===== src/rtl/fx3_gpif_responder.sv =====
// Fx3 side of the 23-bit GPO/INTR -> GPI/ACK link.
// Captures GPO on INTR fall, answers on GPI with a low ACK pulse.
module fx3_gpif_responder #(
  parameter int RESP_DELAY  = 16,
  parameter int ACK_WIDTH   = 4,
  parameter int BOOT_CYCLES = 1000
) (
  input  logic        clk_40_mhz,
  input  logic        reset,
  input  logic        fx3_rst,
  input  logic [22:0] GPO,
  input  logic        INTR,
  output logic [22:0] GPI,
  output logic        ACK,
  output logic        Fx3_ready,
  input  logic        inject_err,
  input  logic [22:0] err_mask,
  output logic [7:0]  xfer_count,
  output logic        overrun
);

  typedef enum logic [2:0] {
    S_BOOT,
    S_IDLE,
    S_WAIT,
    S_SETUP,
    S_ACK_LO
  } state_t;

  localparam logic [15:0] BOOT_LAST = 16'(BOOT_CYCLES - 1);
  localparam logic [15:0] WAIT_LAST = 16'(RESP_DELAY - 1);
  localparam logic [15:0] ACK_LAST  = 16'(ACK_WIDTH - 1);

  state_t      state_q, state_d;
  logic [15:0] cnt_q, cnt_d;
  logic [22:0] data_q, data_d;
  logic [22:0] gpi_q, gpi_d;
  logic        ack_q, ack_d;
  logic        rdy_q, rdy_d;
  logic [7:0]  xfer_q, xfer_d;
  logic        ovr_q, ovr_d;
  logic        s1_q, s2_q, s3_q;
  logic        fall;
  logic        boot_done;
  logic        wait_done;
  logic        ack_done;
  logic        busy;

  assign fall      = !s2_q && s3_q;
  assign boot_done = (state_q == S_BOOT) && (cnt_q == BOOT_LAST);
  assign wait_done = (state_q == S_WAIT) && (cnt_q == WAIT_LAST);
  assign ack_done  = (state_q == S_ACK_LO) && (cnt_q == ACK_LAST);
  assign busy      = (state_q == S_WAIT) || (state_q == S_SETUP) ||
                     (state_q == S_ACK_LO);

  // INTR is asynchronous: two-flop synchronizer plus history flop.
  always_ff @(posedge clk_40_mhz) begin
    if (reset) begin
      s1_q <= 1'b1;
      s2_q <= 1'b1;
      s3_q <= 1'b1;
    end else begin
      s1_q <= INTR;
      s2_q <= s1_q;
      s3_q <= s2_q;
    end
  end

  // State register.
  always_ff @(posedge clk_40_mhz) begin
    if (reset) begin
      state_q <= S_BOOT;
    end else begin
      state_q <= state_d;
    end
  end

  // Next-state logic; fx3_rst forces BOOT from anywhere.
  always_comb begin
    state_d = state_q;
    if (fx3_rst) begin
      state_d = S_BOOT;
    end else begin
      unique case (state_q)
        S_BOOT:   if (boot_done) state_d = S_IDLE;
        S_IDLE:   if (fall) state_d = S_WAIT;
        S_WAIT:   if (wait_done) state_d = S_SETUP;
        S_SETUP:  state_d = S_ACK_LO;
        S_ACK_LO: if (ack_done) state_d = S_IDLE;
        default:  state_d = S_BOOT;
      endcase
    end
  end

  // Next values of the counter and the registered outputs.
  always_comb begin
    cnt_d  = cnt_q + 16'd1;
    data_d = data_q;
    gpi_d  = gpi_q;
    ack_d  = ack_q;
    rdy_d  = (state_d != S_BOOT);
    xfer_d = xfer_q;
    ovr_d  = ovr_q;
    if (fx3_rst || state_d != state_q || state_q == S_IDLE) begin
      cnt_d = 16'd0;
    end
    if (fx3_rst) begin
      gpi_d = 23'd0;
      ack_d = 1'b1;
    end else begin
      if (state_q == S_IDLE && fall) begin
        data_d = GPO ^ (inject_err ? err_mask : 23'd0);
      end
      if (busy && fall) begin
        ovr_d = 1'b1;
      end
      if (wait_done) begin
        gpi_d = data_q;
      end
      if (state_q == S_SETUP) begin
        ack_d = 1'b0;
      end
      if (ack_done) begin
        ack_d  = 1'b1;
        xfer_d = xfer_q + 8'd1;
      end
    end
  end

  // Counter, captured word and output registers.
  always_ff @(posedge clk_40_mhz) begin
    if (reset) begin
      cnt_q  <= 16'd0;
      data_q <= 23'd0;
      gpi_q  <= 23'd0;
      ack_q  <= 1'b1;
      rdy_q  <= 1'b0;
      xfer_q <= 8'd0;
      ovr_q  <= 1'b0;
    end else begin
      cnt_q  <= cnt_d;
      data_q <= data_d;
      gpi_q  <= gpi_d;
      ack_q  <= ack_d;
      rdy_q  <= rdy_d;
      xfer_q <= xfer_d;
      ovr_q  <= ovr_d;
    end
  end

  assign GPI        = gpi_q;
  assign ACK        = ack_q;
  assign Fx3_ready  = rdy_q;
  assign xfer_count = xfer_q;
  assign overrun    = ovr_q;

endmodule

===== config.mk =====
export PLATFORM = asap7
export DESIGN_NAME = fx3_gpif_responder
export DESIGN_NICKNAME = d
export VERILOG_FILES = /design/src/rtl/fx3_gpif_responder.sv
export SDC_FILE = /design/constraint.sdc
export NUM_CORES = 1
export LEC_CHECK = 0
export BUFFER_PORTS_ARGS = -buffer_cell BUFx3_ASAP7_75t_R
export CORE_MARGIN = 2
export CORE_UTILIZATION = 43
export CORNER = BC
export CTS_CLUSTER_DIAMETER = 40
export CTS_CLUSTER_SIZE = 25
export DETAILED_ROUTE_END_ITERATION = 10
export GPL_ROUTABILITY_DRIVEN = 1
export PLACE_DENSITY = 0.73
export SKIP_CTS_REPAIR_TIMING = 1
export SLEW_MARGIN = 20
export SYNTH_ARGS = -nofsm -noshare
export SYNTH_HDL_FRONTEND = slang
export SYNTH_SLANG_ARGS = --single-unit

===== constraint.sdc =====
# times in ps, capacitances in fF
create_clock -name clk_40_mhz -period 600 [get_ports clk_40_mhz]
set_input_delay 30 -clock clk_40_mhz [delete_from_list [all_inputs] [get_ports clk_40_mhz]]
set_output_delay 30 -clock clk_40_mhz [all_outputs]
set_load 5 [all_outputs]

After elaboration in Yosys (flattened, before gate mapping)
Index checks and enable logic that the tools add are counted.
{ "totals": {"in_bits": 51, "register_bits": 79, "elab_cells": 49} }
{ "op_classes": {"n_eq_ne": 8, "n_mux": 7, "addsub": 2, "reduce_logical": 19, "bitwise_logic": 2} }
{ "op_table": {"columns": ["operator", "count"], "rows": [
  ["$mux W23", 1],
  ["$xor A23 B23 Y23", 1],
  ["$add A16 B1 Y16 const B", 1],
  ["$eq A16 B10 Y1 const B", 1],
  ["$eq A16 B2 Y1 const B", 1],
  ["$eq A16 B4 Y1 const B", 1],
  ["$mux W3", 5],
  ["$pmux W3 S5", 1],
  ["$add A8 B1 Y8 const B", 1],
  ["$eq A3 B2 Y1 const B", 2],
  ["$logic_and A1 B1 Y1", 6],
  ["$reduce_and A2 Y1", 3],
  ["$logic_or A1 B1 Y1", 4],
  ["$reduce_or A2 Y1", 2],
  ["$eq A3 B1 Y1 const B", 1],
  ["$eq A3 B3 Y1 const B", 1],
  ["$logic_not A3 Y1", 1],
  ["$ne A3 B3 Y1", 1],
  ["$reduce_bool A3 Y1", 1],
  ["$reduce_or A3 Y1", 1],
  ["$logic_not A1 Y1", 1],
  ["$not A1 Y1", 1]
]} }

Longest topological paths before layout
Gate-level depths: netlist of the first run.
{ "depth": {"word_depth": 9, "mapped_depth": 8} }

Worst setup path after synthesis of the first run
No wires, ideal clock.
{ "synth_timing": {"kind": "reg-to-reg", "from": "register cnt_q[1]", "to": "register cnt_q[15]", "n_path_buf": 1, "path_stages_with_launch": 7, "t_arrival_ps": 209.3, "setup_ps": 15.2, "setup_slack_ps": 375.5, "synth_period_minus_slack_ps": 224.5, "path_cell_list": "DFFHQNx1 OR5x1 BUFx3 OR4x1 OR4x1 XOR2x2 AND3x2"} }
{ "synth_via": {"elab_chain_cells": 9, "word_cells_on_any_way": 16} }
{ "synth_lines": {"columns": ["element", "line", "rtl"], "rows": [
  ["from (decl)", "35", "logic [15:0] cnt_q, cnt_d;"],
  ["from (signal assigned)", "141", "cnt_q <= cnt_d;"],
  ["$eq A16 B2 Y1, or another cell as far along", "52", "assign ack_done = (state_q == S_ACK_LO) && (cnt_q == ACK_LAST);"],
  ["$logic_and A1 B1 Y1, on equally long branches", "52, 50, 51", null],
  ["$mux W3, on equally long branches", "89, 85, 87", null],
  ["$pmux W3 S5", "84", "unique case (state_q)"],
  ["$mux W3", "81", "if (fx3_rst) begin"],
  ["$ne A3 B3 Y1", "104", "if (fx3_rst || state_d != state_q || state_q == S_IDLE) begin"],
  ["$logic_or A1 B1 Y1 (2 in series)", "104", null],
  ["$reduce_or A2 Y1 (no source line)", null, null]
]} }
Parallel ways exist; a longest one is shown, timed or not.
A chain may end at the register's enable or synchronous reset.

Final worst setup path of the first run
{ "layout_timing": {"from": "register state_q[0]", "to": "register data_q[20]"} }
{ "layout_via": {"elab_chain_cells": 3} }
{ "layout_lines": {"columns": ["element", "line", "rtl"], "rows": [
  ["from (decl)", "34", "state_t state_q, state_d;"],
  ["from (signal assigned)", "74", "state_q <= state_d;"],
  ["$eq A3 B1 Y1", "111", "if (state_q == S_IDLE && fall) begin"],
  ["$logic_and A1 B1 Y1", "111", null],
  ["$reduce_and A2 Y1 (no source line)", null, null],
  ["to (signal assigned)", "142", "data_q <= data_d;"],
  ["to (decl)", "36", "logic [22:0] data_q, data_d;"]
]} }
Every way passes these cells.

==> results of run 1 <==
==> critical path, delay by kind of cell (launching register included) <==
family,cells,cell delay (ps)
AOI/OAI and AO/OA,1,36
buffers and inverters,1,19
DFF,1,55
and+or+nand+nor,2,145
==> placed cells by master (no fill, tap or decap), types with 4 or more instances in the layout <==
master    count
AOI21x1       4
AO21x1       23
OR2x2         6
BUFx2         4
XNOR2x2      27
DFFHQNx1     79
OR5x1         5
XOR2x2        5
AND4x1       14
AND3x1       12
OAI21x1       5
BUFx4         9
OA211x2      47
NAND2x1      61
OR3x1        12
AND2x2       11
BUFx3        84
NOR2x1        4
INVx1        64
OR4x1         9
OA21x2       10
==> power by group through the flow <==
stage                     sequential (W)  combinational (W)  clock [W]
after global placement          0.000206          0.0000312          0
after detailed placement        0.000206          0.0000312          0
after floorplan                 0.000206          0.0000201          0
final                           0.000199          0.0000314   0.000180
after global routing            0.000198          0.0000327   0.000186
after CTS                       0.000199          0.0000314   0.000181
==> state kept, by name, summed over array words and instances, names as in the netlist <==
name        cells
data_q         23
ACK             1
Fx3_ready       1
overrun         1
xfer_count      8
s1_q            1
cnt_q          16
state_q         3
s3_q            1
s2_q            1
GPI            23
==> final timing paths <==
| check | depth (start not counted) | to | startpoint | slack (ps) |
|---|---|---|---|---|
| worst max-delay path | 4 | data_q[20]$_SDFFE_PP0P_ | state_q[0]$_SDFF_PP0_ | 331 |
| worst min-delay path | 3 | s1_q$_SDFF_PP1_ | reset | 10 |
| worst max register to register | 4 | data_q[20]$_SDFFE_PP0P_ | state_q[0]$_SDFF_PP0_ | 331 |
| worst min register to register | 1 | s2_q$_SDFF_PP1_ | s1_q$_SDFF_PP1_ | 32 |
==> cell families (layout without fill, tap and decap cells) <==
| kind of cell | Yosys count | after routing | synth area share (%) |
|---|---|---|---|
| xor+xnor | 32 | 32 | 9.07 |
| compound gates | 90 | 90 | 17.3 |
| simple gates | 140 | 140 | 22.9 |
| flops | 79 | 79 | 40.7 |
| buf+inv | 95 | 166 | 10.0 |
==> layer usage <==
metal	GRT usage, %	up-vias	part of all wire, %
M7	0	-	0
M6	0	0	0.27
M5	1.98	2	4.5
M4	2.36	58	8.2
M3	10.8	196	48
M2	12.0	2008	39
M1	-	1580	-
==> stage by stage <==
step | std cells | cell area, um^2 | setup WS, ps | total power (W)
after floorplan | 436 | 56.6 | 375 | 0.000226
after global placement | 571 | 63.5 | 336 | 0.000237
after detailed placement | 571 | 63.5 | 334 | 0.000238
after CTS | 587 | 66.0 | 335 | 0.000411
after global routing | 589 | 66.1 | 319 | 0.000418
final | 589 | 66.1 | 331 | 0.000410
==> final cells by class <==
type	count	area, um^2	area share [%]
Multi-Input combinational cell	262	27.9	42.2
Sequential cell	79	23.0	34.8
Timing Repair Buffer	86	7.49	11.3
Inverter	64	2.80	4.23
Clock buffer	15	2.41	3.64
Tap cell	82	2.39	3.62
Clock inverter	1	0.117	0.176
==> results.md, run 1 <==
- Synth-to-Final Area Change: 16.8%
- DR WL M3: 528 um
- Pleak: 46.3 nW
- Slowest stage delay, CP: 81 ps
- Int Pwr: 0.000325 W
- Detailed placer's ending HPWL: 832 um
- Fill cells: 627
- Slowest cell on the critical path: NAND2x1
- Net load switching power: 0.0000849 W
- Comb pwr share: 7.7%
- Post-Syn Area per Cell: 0.130 um^2
- Cells after synthesis: 436
- Worst setup EP type: register
- Routed Antenna Nets: 0
- M2 wire length: 428 um
- Worst-path fanout max: 27
- Ant diodes: 0
- IO buf count: 84
- Sequential element share of the synthesized area: 40.7%
- Drt total wl: 1100 um
- WP data required: 639 ps
- Synthesized area: 56.6 um^2
- Tmin final: 269 ps
- Max-Cap Viols: 0
- HP Class: in2reg
- Worst path arrival time: 308 ps
- I/O pin count: 85
- Total grt overflow: 0
- Slew Limit Headroom: 50.8%
- Most frequent cells after synthesis: DFFHQNx1 (79), INVx1 (64), NAND2x1 (61), OA211x2 (47), XNOR2x2 (27)
- Post-route setup TNS: 0 ps
- Max clock buf depth: 2
- Final core occ: 52.4%
- Switching portion of total power: 20.7%
- Final Skew: 3.70 ps
- Die width: 15.5 um
- Drt drc: 0
- Final Max Slew Viols: 0
- Netlist cell types: 29
- Num CTS Buffers: 9
- DRT iter0 DRCs: 121
- Row count: 41
- Worst Tran Pin Value: 158 ps
- Core Box Area: 126 um^2
- Syn nets: 487
- Synth area leader: DFFHQNx1
- RSZ-0062 raised after global routing: false
- Root Driver: BUFx4
- Synth Flop Type: DFFHQNx1
- Flop pwr share: 48.4%
- Tcrit/Tclk final: 44.8%
- Largest net degree at the start of global routing: 45
- Power per Cell Area: 6200 nW/um^2
- Post-synth top area share: 40.7%
- First-pass GRT wire length: 1770 um
- Total global-route track usage: 5.56%
- Seq cells post-synth: 79
- Vias/cell: 6.53
- Maximum vdd drop: 2.59 mV
- Pre-Repair DR Iteration Count: 4
- Worst hold margin: 9.86 ps
- M4 wire length: 90 um
- Most frequent cell after synthesis: DFFHQNx1
- Initial cell density of the core: 44.9%
- Async set or reset register ratio after synthesis: 0%
- Die area: 239 um^2
- Status: complete, no violations
- TritonCTS Sinks: 79
- Clock Latency Late Sink: 49 ps
- Share of layout cells above drive strength 1: 41.8%
- Drt wl/cell: 1.87 um
- Final setup fails: 0
- Vias in the first global route: 3566
- Worst path cell trace: INVx1, AND3x1, NAND2x1, OA211x2
- CTS tree: built
- Fmax: 3720 MHz
- Total number of yosys warnings: 1
- H-tree depth: 3
- Final #Nets: 553
- Die height: 15.5 um
- Hold Fails Final Rpt: 0
- CP startpoint kind: register
- Vias: 3844
- Area contributors post-synth: DFFHQNx1 (41%), OA211x2 (9.7%), NAND2x1 (9.4%)
- Setup Crit Path Kind: reg2reg
- Clk pin slew, worst setup/hold paths: 18 ps
- Routability cong.: 0.553
- Clock power share: 43.9%
(Power assumes the default switching activity.)
==> run 2: changes to the inputs <==
ABC_AREA = 1   (was not set)
PLACE_DENSITY = 0.75   (was 0.73)
clock period = 240 ps   (was 600 ps; I/O delays follow)
==> run 2 against run 1 <==
Compared with the run above:
- total power grew 120%
- critical path depth up 6
- synthesized cell count up 8.9%
- die area rose by 4.7%
- utilization rose by 0.18 points
- count of clock-buffer cells in the layout shrank 4
- register-to-register slack worse by 320 ps
- fmax up 16%
- clock power increased by 86%
- cell count rose by 12%
- critical path type unchanged
==> results.md, run 2 <==
- Power per Cell Area: 12800 nW/um^2
- Die width: 15.8 um
- Comb pwr share: 9.6%
- DP Cell Count: 635
- Worst Hold Path Cells: 4
- I/O pin count: 85
- Vias/cell: 5.84
- Root Driver: BUFx4
- Post-place instance area: 69.4 um^2
- First-pass GRT wire length: 1700 um
- Vias: 3861
- Worst setup EP type: register
- Finished Cell Area: 71.9 um^2
- Max-Cap Viols: 0
- Register area: 23.1 um^2
- Status: complete, no violations
- Most frequent cells after synthesis: INVx1 (81), DFFHQNx1 (79), NAND2x1 (74), OA21x2 (50)
- Clock power share: 36.4%
- Synth-to-Final Area Change: 19.5%
- Initial cell density of the core: 44.0%
- Area of the multi-input gates: 31.7 um^2
- Total global-route track usage: 5.27%
- Setup Crit Path Kind: reg2reg
- H-tree depth: 3
- Area contributors post-synth: DFFHQNx1 (38%), NAND2x1 (11%), XOR2x2 (9.6%)
- Worst-path fanout max: 16
- Die area: 251 um^2
- Commonest non-fill, non-tap cells in the layout: BUFx3 (93), INVx1 (81), DFFHQNx1 (77), NAND2x1 (74), OA21x2 (50)
- Hold Fails Final Rpt: 0
- Ant diodes: 0
- Drt total wl: 1060 um
- Synth area leader: DFFHQNx1
- Share of layout cells above drive strength 1: 46.3%
- IO buf count: 84
- Die height: 15.8 um
- DR WL M3: 472 um
- Pre-Repair DR Iteration Count: 4
- Final #Nets: 621
- Seq cells post-synth: 79
- Switching portion of total power: 24.9%
- DRT iter0 DRCs: 129
- Pleak: 51.5 nW
- M4 global-route usage: 3.71%
- Int Pwr: 0.000689 W
- Tcrit/Tclk final: 96.8%
- Total grt overflow: 0
- Clock Latency Late Sink: 49 ps
- HP Class: in2reg
- Slew Limit Headroom: 61.7%
- R2r worst-path depth: 10
- Global Route M3 Usage: 9.71%
- Maximum vdd drop: 3.97 mV
- CP top delay family: simple AND/OR/NAND/NOR gates
- WP data required: 277 ps
- Synth Flop Type: DFFHQNx1
- Synthesized area: 60.2 um^2
- CTS tree: built
- Async set or reset register ratio after synthesis: 0%
- M4 wire length: 139 um
- Vias in the first global route: 3650
- Reg-to-reg setup timing slack: 8 ps
- Clk pin slew, worst setup/hold paths: 21 ps
- Worst hold margin: 3.95 ps
- Detailed placer's ending HPWL: 861 um
- Reg2reg end: cnt_q[15]$_SDFF_PP0_
- Final Max Slew Viols: 0
- Worst path cell trace: NAND2x1, NOR2x1, NAND3x2, NOR3x2, INVx2, NAND2x1, AOI21x1, OAI21x1, BUFx6f, NOR2x1
- Tmin final: 232 ps
- Fmax: 4310 MHz
- Post-Syn Area per Cell: 0.127 um^2
- Hold_sp: GPO[6]
- Most frequent cell after synthesis: INVx1
- Non-Filler Instances: 661
- Crit path buffers/inverters: 2
- Total number of yosys warnings: 1
- Syn nets: 526
- Cells after synthesis: 475
- Core Box Area: 137 um^2
- Largest net degree at the start of global routing: 48
- Drt drc: 0
- Net load switching power: 0.000228 W
- Slowest stage delay, CP: 46 ps
- Routed Antenna Nets: 0
- RSZ-0062 raised after global routing: false
- Final setup fails: 0
- Netlist cell types: 27
- Post-route setup TNS: 0 ps
- Routability cong.: 0.509
- GR peak layer: M2
- Final Skew: 4.58 ps
- Flop pwr share: 54.0%
- Worst Tran Pin Value: 123 ps
- CP startpoint kind: register
- Worst path arrival time: 269 ps
- Max clock buf depth: 2
- Fill cells: 673
- Post-synth top area share: 38.3%
- M2 wire length: 414 um
- Hold EP: data_q[6]$_SDFFE_PP0P_
- M2 usage: 10.5%
- Slowest cell on the critical path: DFFHQNx1
- Most common cell after layout, fill and taps aside: BUFx3
- Sequential element share of the synthesized area: 38.3%
- Row count: 43
- FF-to-FF Start: cnt_q[10]$_SDFF_PP0_
- Num CTS Buffers: 9
- Drt wl/cell: 1.61 um
- TritonCTS Sinks: 79
-- run 2: per-stage QoR --
step           worst slack [ps]  power (W)  util [%]
2_1_floorplan              9.17   0.000572         -
3_3_place_gp               18.1   0.000600      50.8
3_5_place_dp               16.1   0.000601      50.8
4_1_cts                    16.3   0.000920      52.0
5_1_grt                   0.433   0.000940      52.6
6_report                   7.80   0.000917      52.6
-- run 2: cells by family after synthesis --
family,count (synthesis),share of synthesized area (%)
XOR/XNOR,40,10.7
buffers and inverters,104,8.99
AND/OR/NAND/NOR,156,25.2
AO/OA/AOI/OAI,96,16.9
flip-flops,79,38.3
-- run 2: worst max path at each step --
stage                         startpoint                    to  slack, ps  cells past startpoint
global route        cnt_q[10]$_SDFF_PP0_   cnt_q[0]$_SDFF_PP0_        0.4                     10
finish              cnt_q[10]$_SDFF_PP0_  cnt_q[15]$_SDFF_PP0_          8                     10
global placement     cnt_q[6]$_SDFF_PP0_   cnt_q[1]$_SDFF_PP0_         18                     10
floorplan            cnt_q[0]$_SDFF_PP0_  cnt_q[13]$_SDFF_PP0_          9                     12
detailed placement   cnt_q[6]$_SDFF_PP0_   cnt_q[1]$_SDFF_PP0_         16                     10
CTS                  cnt_q[6]$_SDFF_PP0_   cnt_q[3]$_SDFF_PP0_         16                     10
-- run 2: power groups by stage --
stage	sequential [W]	combinational [W]	clock, W
finish	0.000495	0.0000880	0.000334
global route	0.000495	0.0000916	0.000354
global placement	0.000515	0.0000849	0
detailed placement	0.000515	0.0000855	0
floorplan	0.000515	0.0000564	0
CTS	0.000495	0.0000856	0.000339
-- run 2: routing by layer --
layer | share of wire (%) | vias up
M3 | 44 | 191
M1 | - | 1653
M2 | 39 | 1977
M4 | 13 | 40
M7 | 0 | -
M6 | 0 | 0
M5 | 3.4 | 0
-- run 2: cell type report --
class                      count  share of cell area [%]
timing repair buffer         104                    12.6
clock buffer                  11                    1.76
multi-input combinational    292                    44.1
sequential                    79                    32.1
inverter                      84                    5.21
clock inverter                 5                   0.669
tap                           86                    3.49
-- run 2: tightest hold or removal path: stages --
cell	delay, ps
BUFx3	10
XOR2x2	16
NAND2x1	5
OA211x2	22
==> run 3: changes to the inputs <==
ABC_AREA = not set   (was 1)
==> run 3 against run 2 <==
Compared with the run above:
- total power is 3.0% lower
- register-to-register slack better by 7 ps
- largest cell class unchanged
- utilization is 1.3 points higher
- final area is 5.4% lower
- fmax is 2.9% higher
- via count is 3.0% higher
- sequential share of layout area is 1.8 points higher
- worst hold slack worse by 2.5 ps
- first-iteration DRC count is 27% lower
- die area is 4.5% lower
- clock skew is 1.8 ps lower
- critical path depth is 4 lower
==> results.md, run 3 (synthesis results as in run 1) <==
- Largest net degree at the start of global routing: 29
- Max clock buf depth: 2
- Total grt overflow: 0
- TritonCTS Sinks: 79
- Tcrit/Tclk final: 94.0%
- Worst setup EP type: register
- Clock Latency Late Sink: 47 ps
- Power per Cell Area: 13100 nW/um^2
- Num CTS Buffers: 9
- Detailed placer's ending HPWL: 832 um
- Commonest non-fill, non-tap cells in the layout: BUFx3 (95), DFFHQNx1 (79), INVx1 (64), NAND2x1 (61), OA211x2 (47)
- Routed Antenna Nets: 0
- Root Driver: BUFx4
- Hold_sp: fx3_rst
- Final #Nets: 589
- Hold Fails Final Rpt: 0
- HP Class: in2reg
- Die width: 15.5 um
- Max-Cap Viols: 0
- Setup Crit Path Kind: reg2reg
- Fmax: 4430 MHz
- Vias/cell: 6.36
- Most common cell after layout, fill and taps aside: BUFx3
- Pre-Repair DR Iteration Count: 3
- Tmin final: 226 ps
- Core Box Area: 126 um^2
- Final Skew: 2.79 ps
- DRT iter0 DRCs: 94
- R2r worst-path depth: 6
- IO buf count: 84
- CTS tree: built
- CP startpoint kind: register
- Final setup fails: 0
- Reg2reg end: cnt_q[10]$_SDFF_PP0_
- Ant diodes: 0
- Drt wl/cell: 1.79 um
- Hold EP: xfer_count[1]$_SDFFE_PP0P_
- Row count: 41
- H-tree depth: 3
- Vias: 3978
- RSZ-0062 raised after global routing: false
- Die area: 239 um^2
- Worst-path fanout max: 16
- Fill cells: 631
- Synth-to-Final Area Change: 20.2%
- I/O pin count: 85
- Final Max Slew Viols: 0
- Share of layout cells above drive strength 1: 45.7%
- Routability cong.: 0.542
- Maximum vdd drop: 3.81 mV
- Slowest cell on the critical path: DFFHQNx1
- Reg-to-reg setup timing slack: 14 ps
- Pwr Total: 0.000890 W
- Vias in the first global route: 3674
- Worst Hold Path Cells: 4
- Worst path cell trace: AND5x1, NAND3x1, BUFx3, AOI21x1, AOI21x1, AND4x1
- WP data required: 278 ps
- FF-to-FF Start: cnt_q[6]$_SDFF_PP0_
- Drt total wl: 1120 um
- Die height: 15.5 um
- Clk pin slew, worst setup/hold paths: 18 ps
- Total global-route track usage: 5.49%
- Most frequent CP cell: AOI21x1
- Post-route setup TNS: 0 ps
- Pleak: 47.9 nW
- Initial cell density of the core: 44.9%
- Slowest stage delay, CP: 50 ps
- Status: complete, no violations
- Slew Limit Headroom: 61.3%
- Worst Tran Pin Value: 124 ps
- Drt drc: 0
- First-pass GRT wire length: 1750 um
- Worst path arrival time: 264 ps
==> run 3: changes by cell type in the layout (fill, tap and decap cells not counted), sizes merged, moves of 9 or more <==
cell	change
NOR2	-43
XOR2	-31
OA211	+24
NAND2	-17
INV	-21
BUF	+19
AO21	+12
OA21	-40
XNOR2	+23
OR3	+13
OR4	+9
AND4	+13
==> run 3: power breakdown <==
| part | internal (W) | switching, W | leakage, nW | total [W] |
|---|---|---|---|---|
| Combinational | 0.0000559 | 0.0000340 | 33.8 | 0.0000900 |
| Clock | 0.000126 | 0.000178 | 1.16 | 0.000304 |
| Sequential | 0.000495 | 0.00000132 | 12.9 | 0.000496 |
==> run 3: how the worst max path moves through the flow <==
stage	cells after the start	start	end	slack (ps)
detailed placement	6	cnt_q[13]$_SDFF_PP0_	cnt_q[15]$_SDFF_PP0_	14
CTS	6	cnt_q[6]$_SDFF_PP0_	cnt_q[10]$_SDFF_PP0_	16
floorplan	6	cnt_q[1]$_SDFF_PP0_	cnt_q[15]$_SDFF_PP0_	15
global placement	6	cnt_q[13]$_SDFF_PP0_	cnt_q[15]$_SDFF_PP0_	19
global route	6	cnt_q[13]$_SDFF_PP0_	cnt_q[8]$_SDFF_PP0_	7
finish	6	cnt_q[6]$_SDFF_PP0_	cnt_q[10]$_SDFF_PP0_	14
==> run 3: area by class of cell <==
type,instances,area [um^2],area share [%]
Clock buffer,12,1.22,1.80
Tap cell,82,2.39,3.51
Inverter,64,2.80,4.11
Timing Repair Buffer,122,10.4,15.2
Clock inverter,4,0.350,0.514
Multi-Input combinational cell,262,27.9,41.0
Sequential cell,79,23.0,33.9
==> run 3: metrics by stage <==
stage	std cells	setup WS, ps	area [um^2]	hold slack [ps]	util (%)
floorplan	436	15.5	56.6	16.5	-
detailed placement	583	13.7	64.6	28.2	51.2
CTS	599	16.5	66.1	-23.5	52.4
global placement	583	19.4	64.6	27.7	51.2
global route	625	6.74	68.0	0.153	53.9
finish	625	14.3	68.0	1.46	53.9
==> run 3: layer usage <==
layer | vias to the layer above | track usage [%] | wire length (um)
M5 | 0 | 2.15 | 77
M4 | 63 | 2.28 | 87
M2 | 2068 | 11.7 | 428
M1 | 1652 | - | -
M6 | 0 | 0 | 0
M7 | - | 0 | 0
M3 | 195 | 10.7 | 524
==> run 3: worst max-delay path, delay by kind of cell, from the launching register on <==
family	cells	cell delay (ps)
simple gates	3	92
buf+inv	1	23
flops	1	50
compound gates	2	48
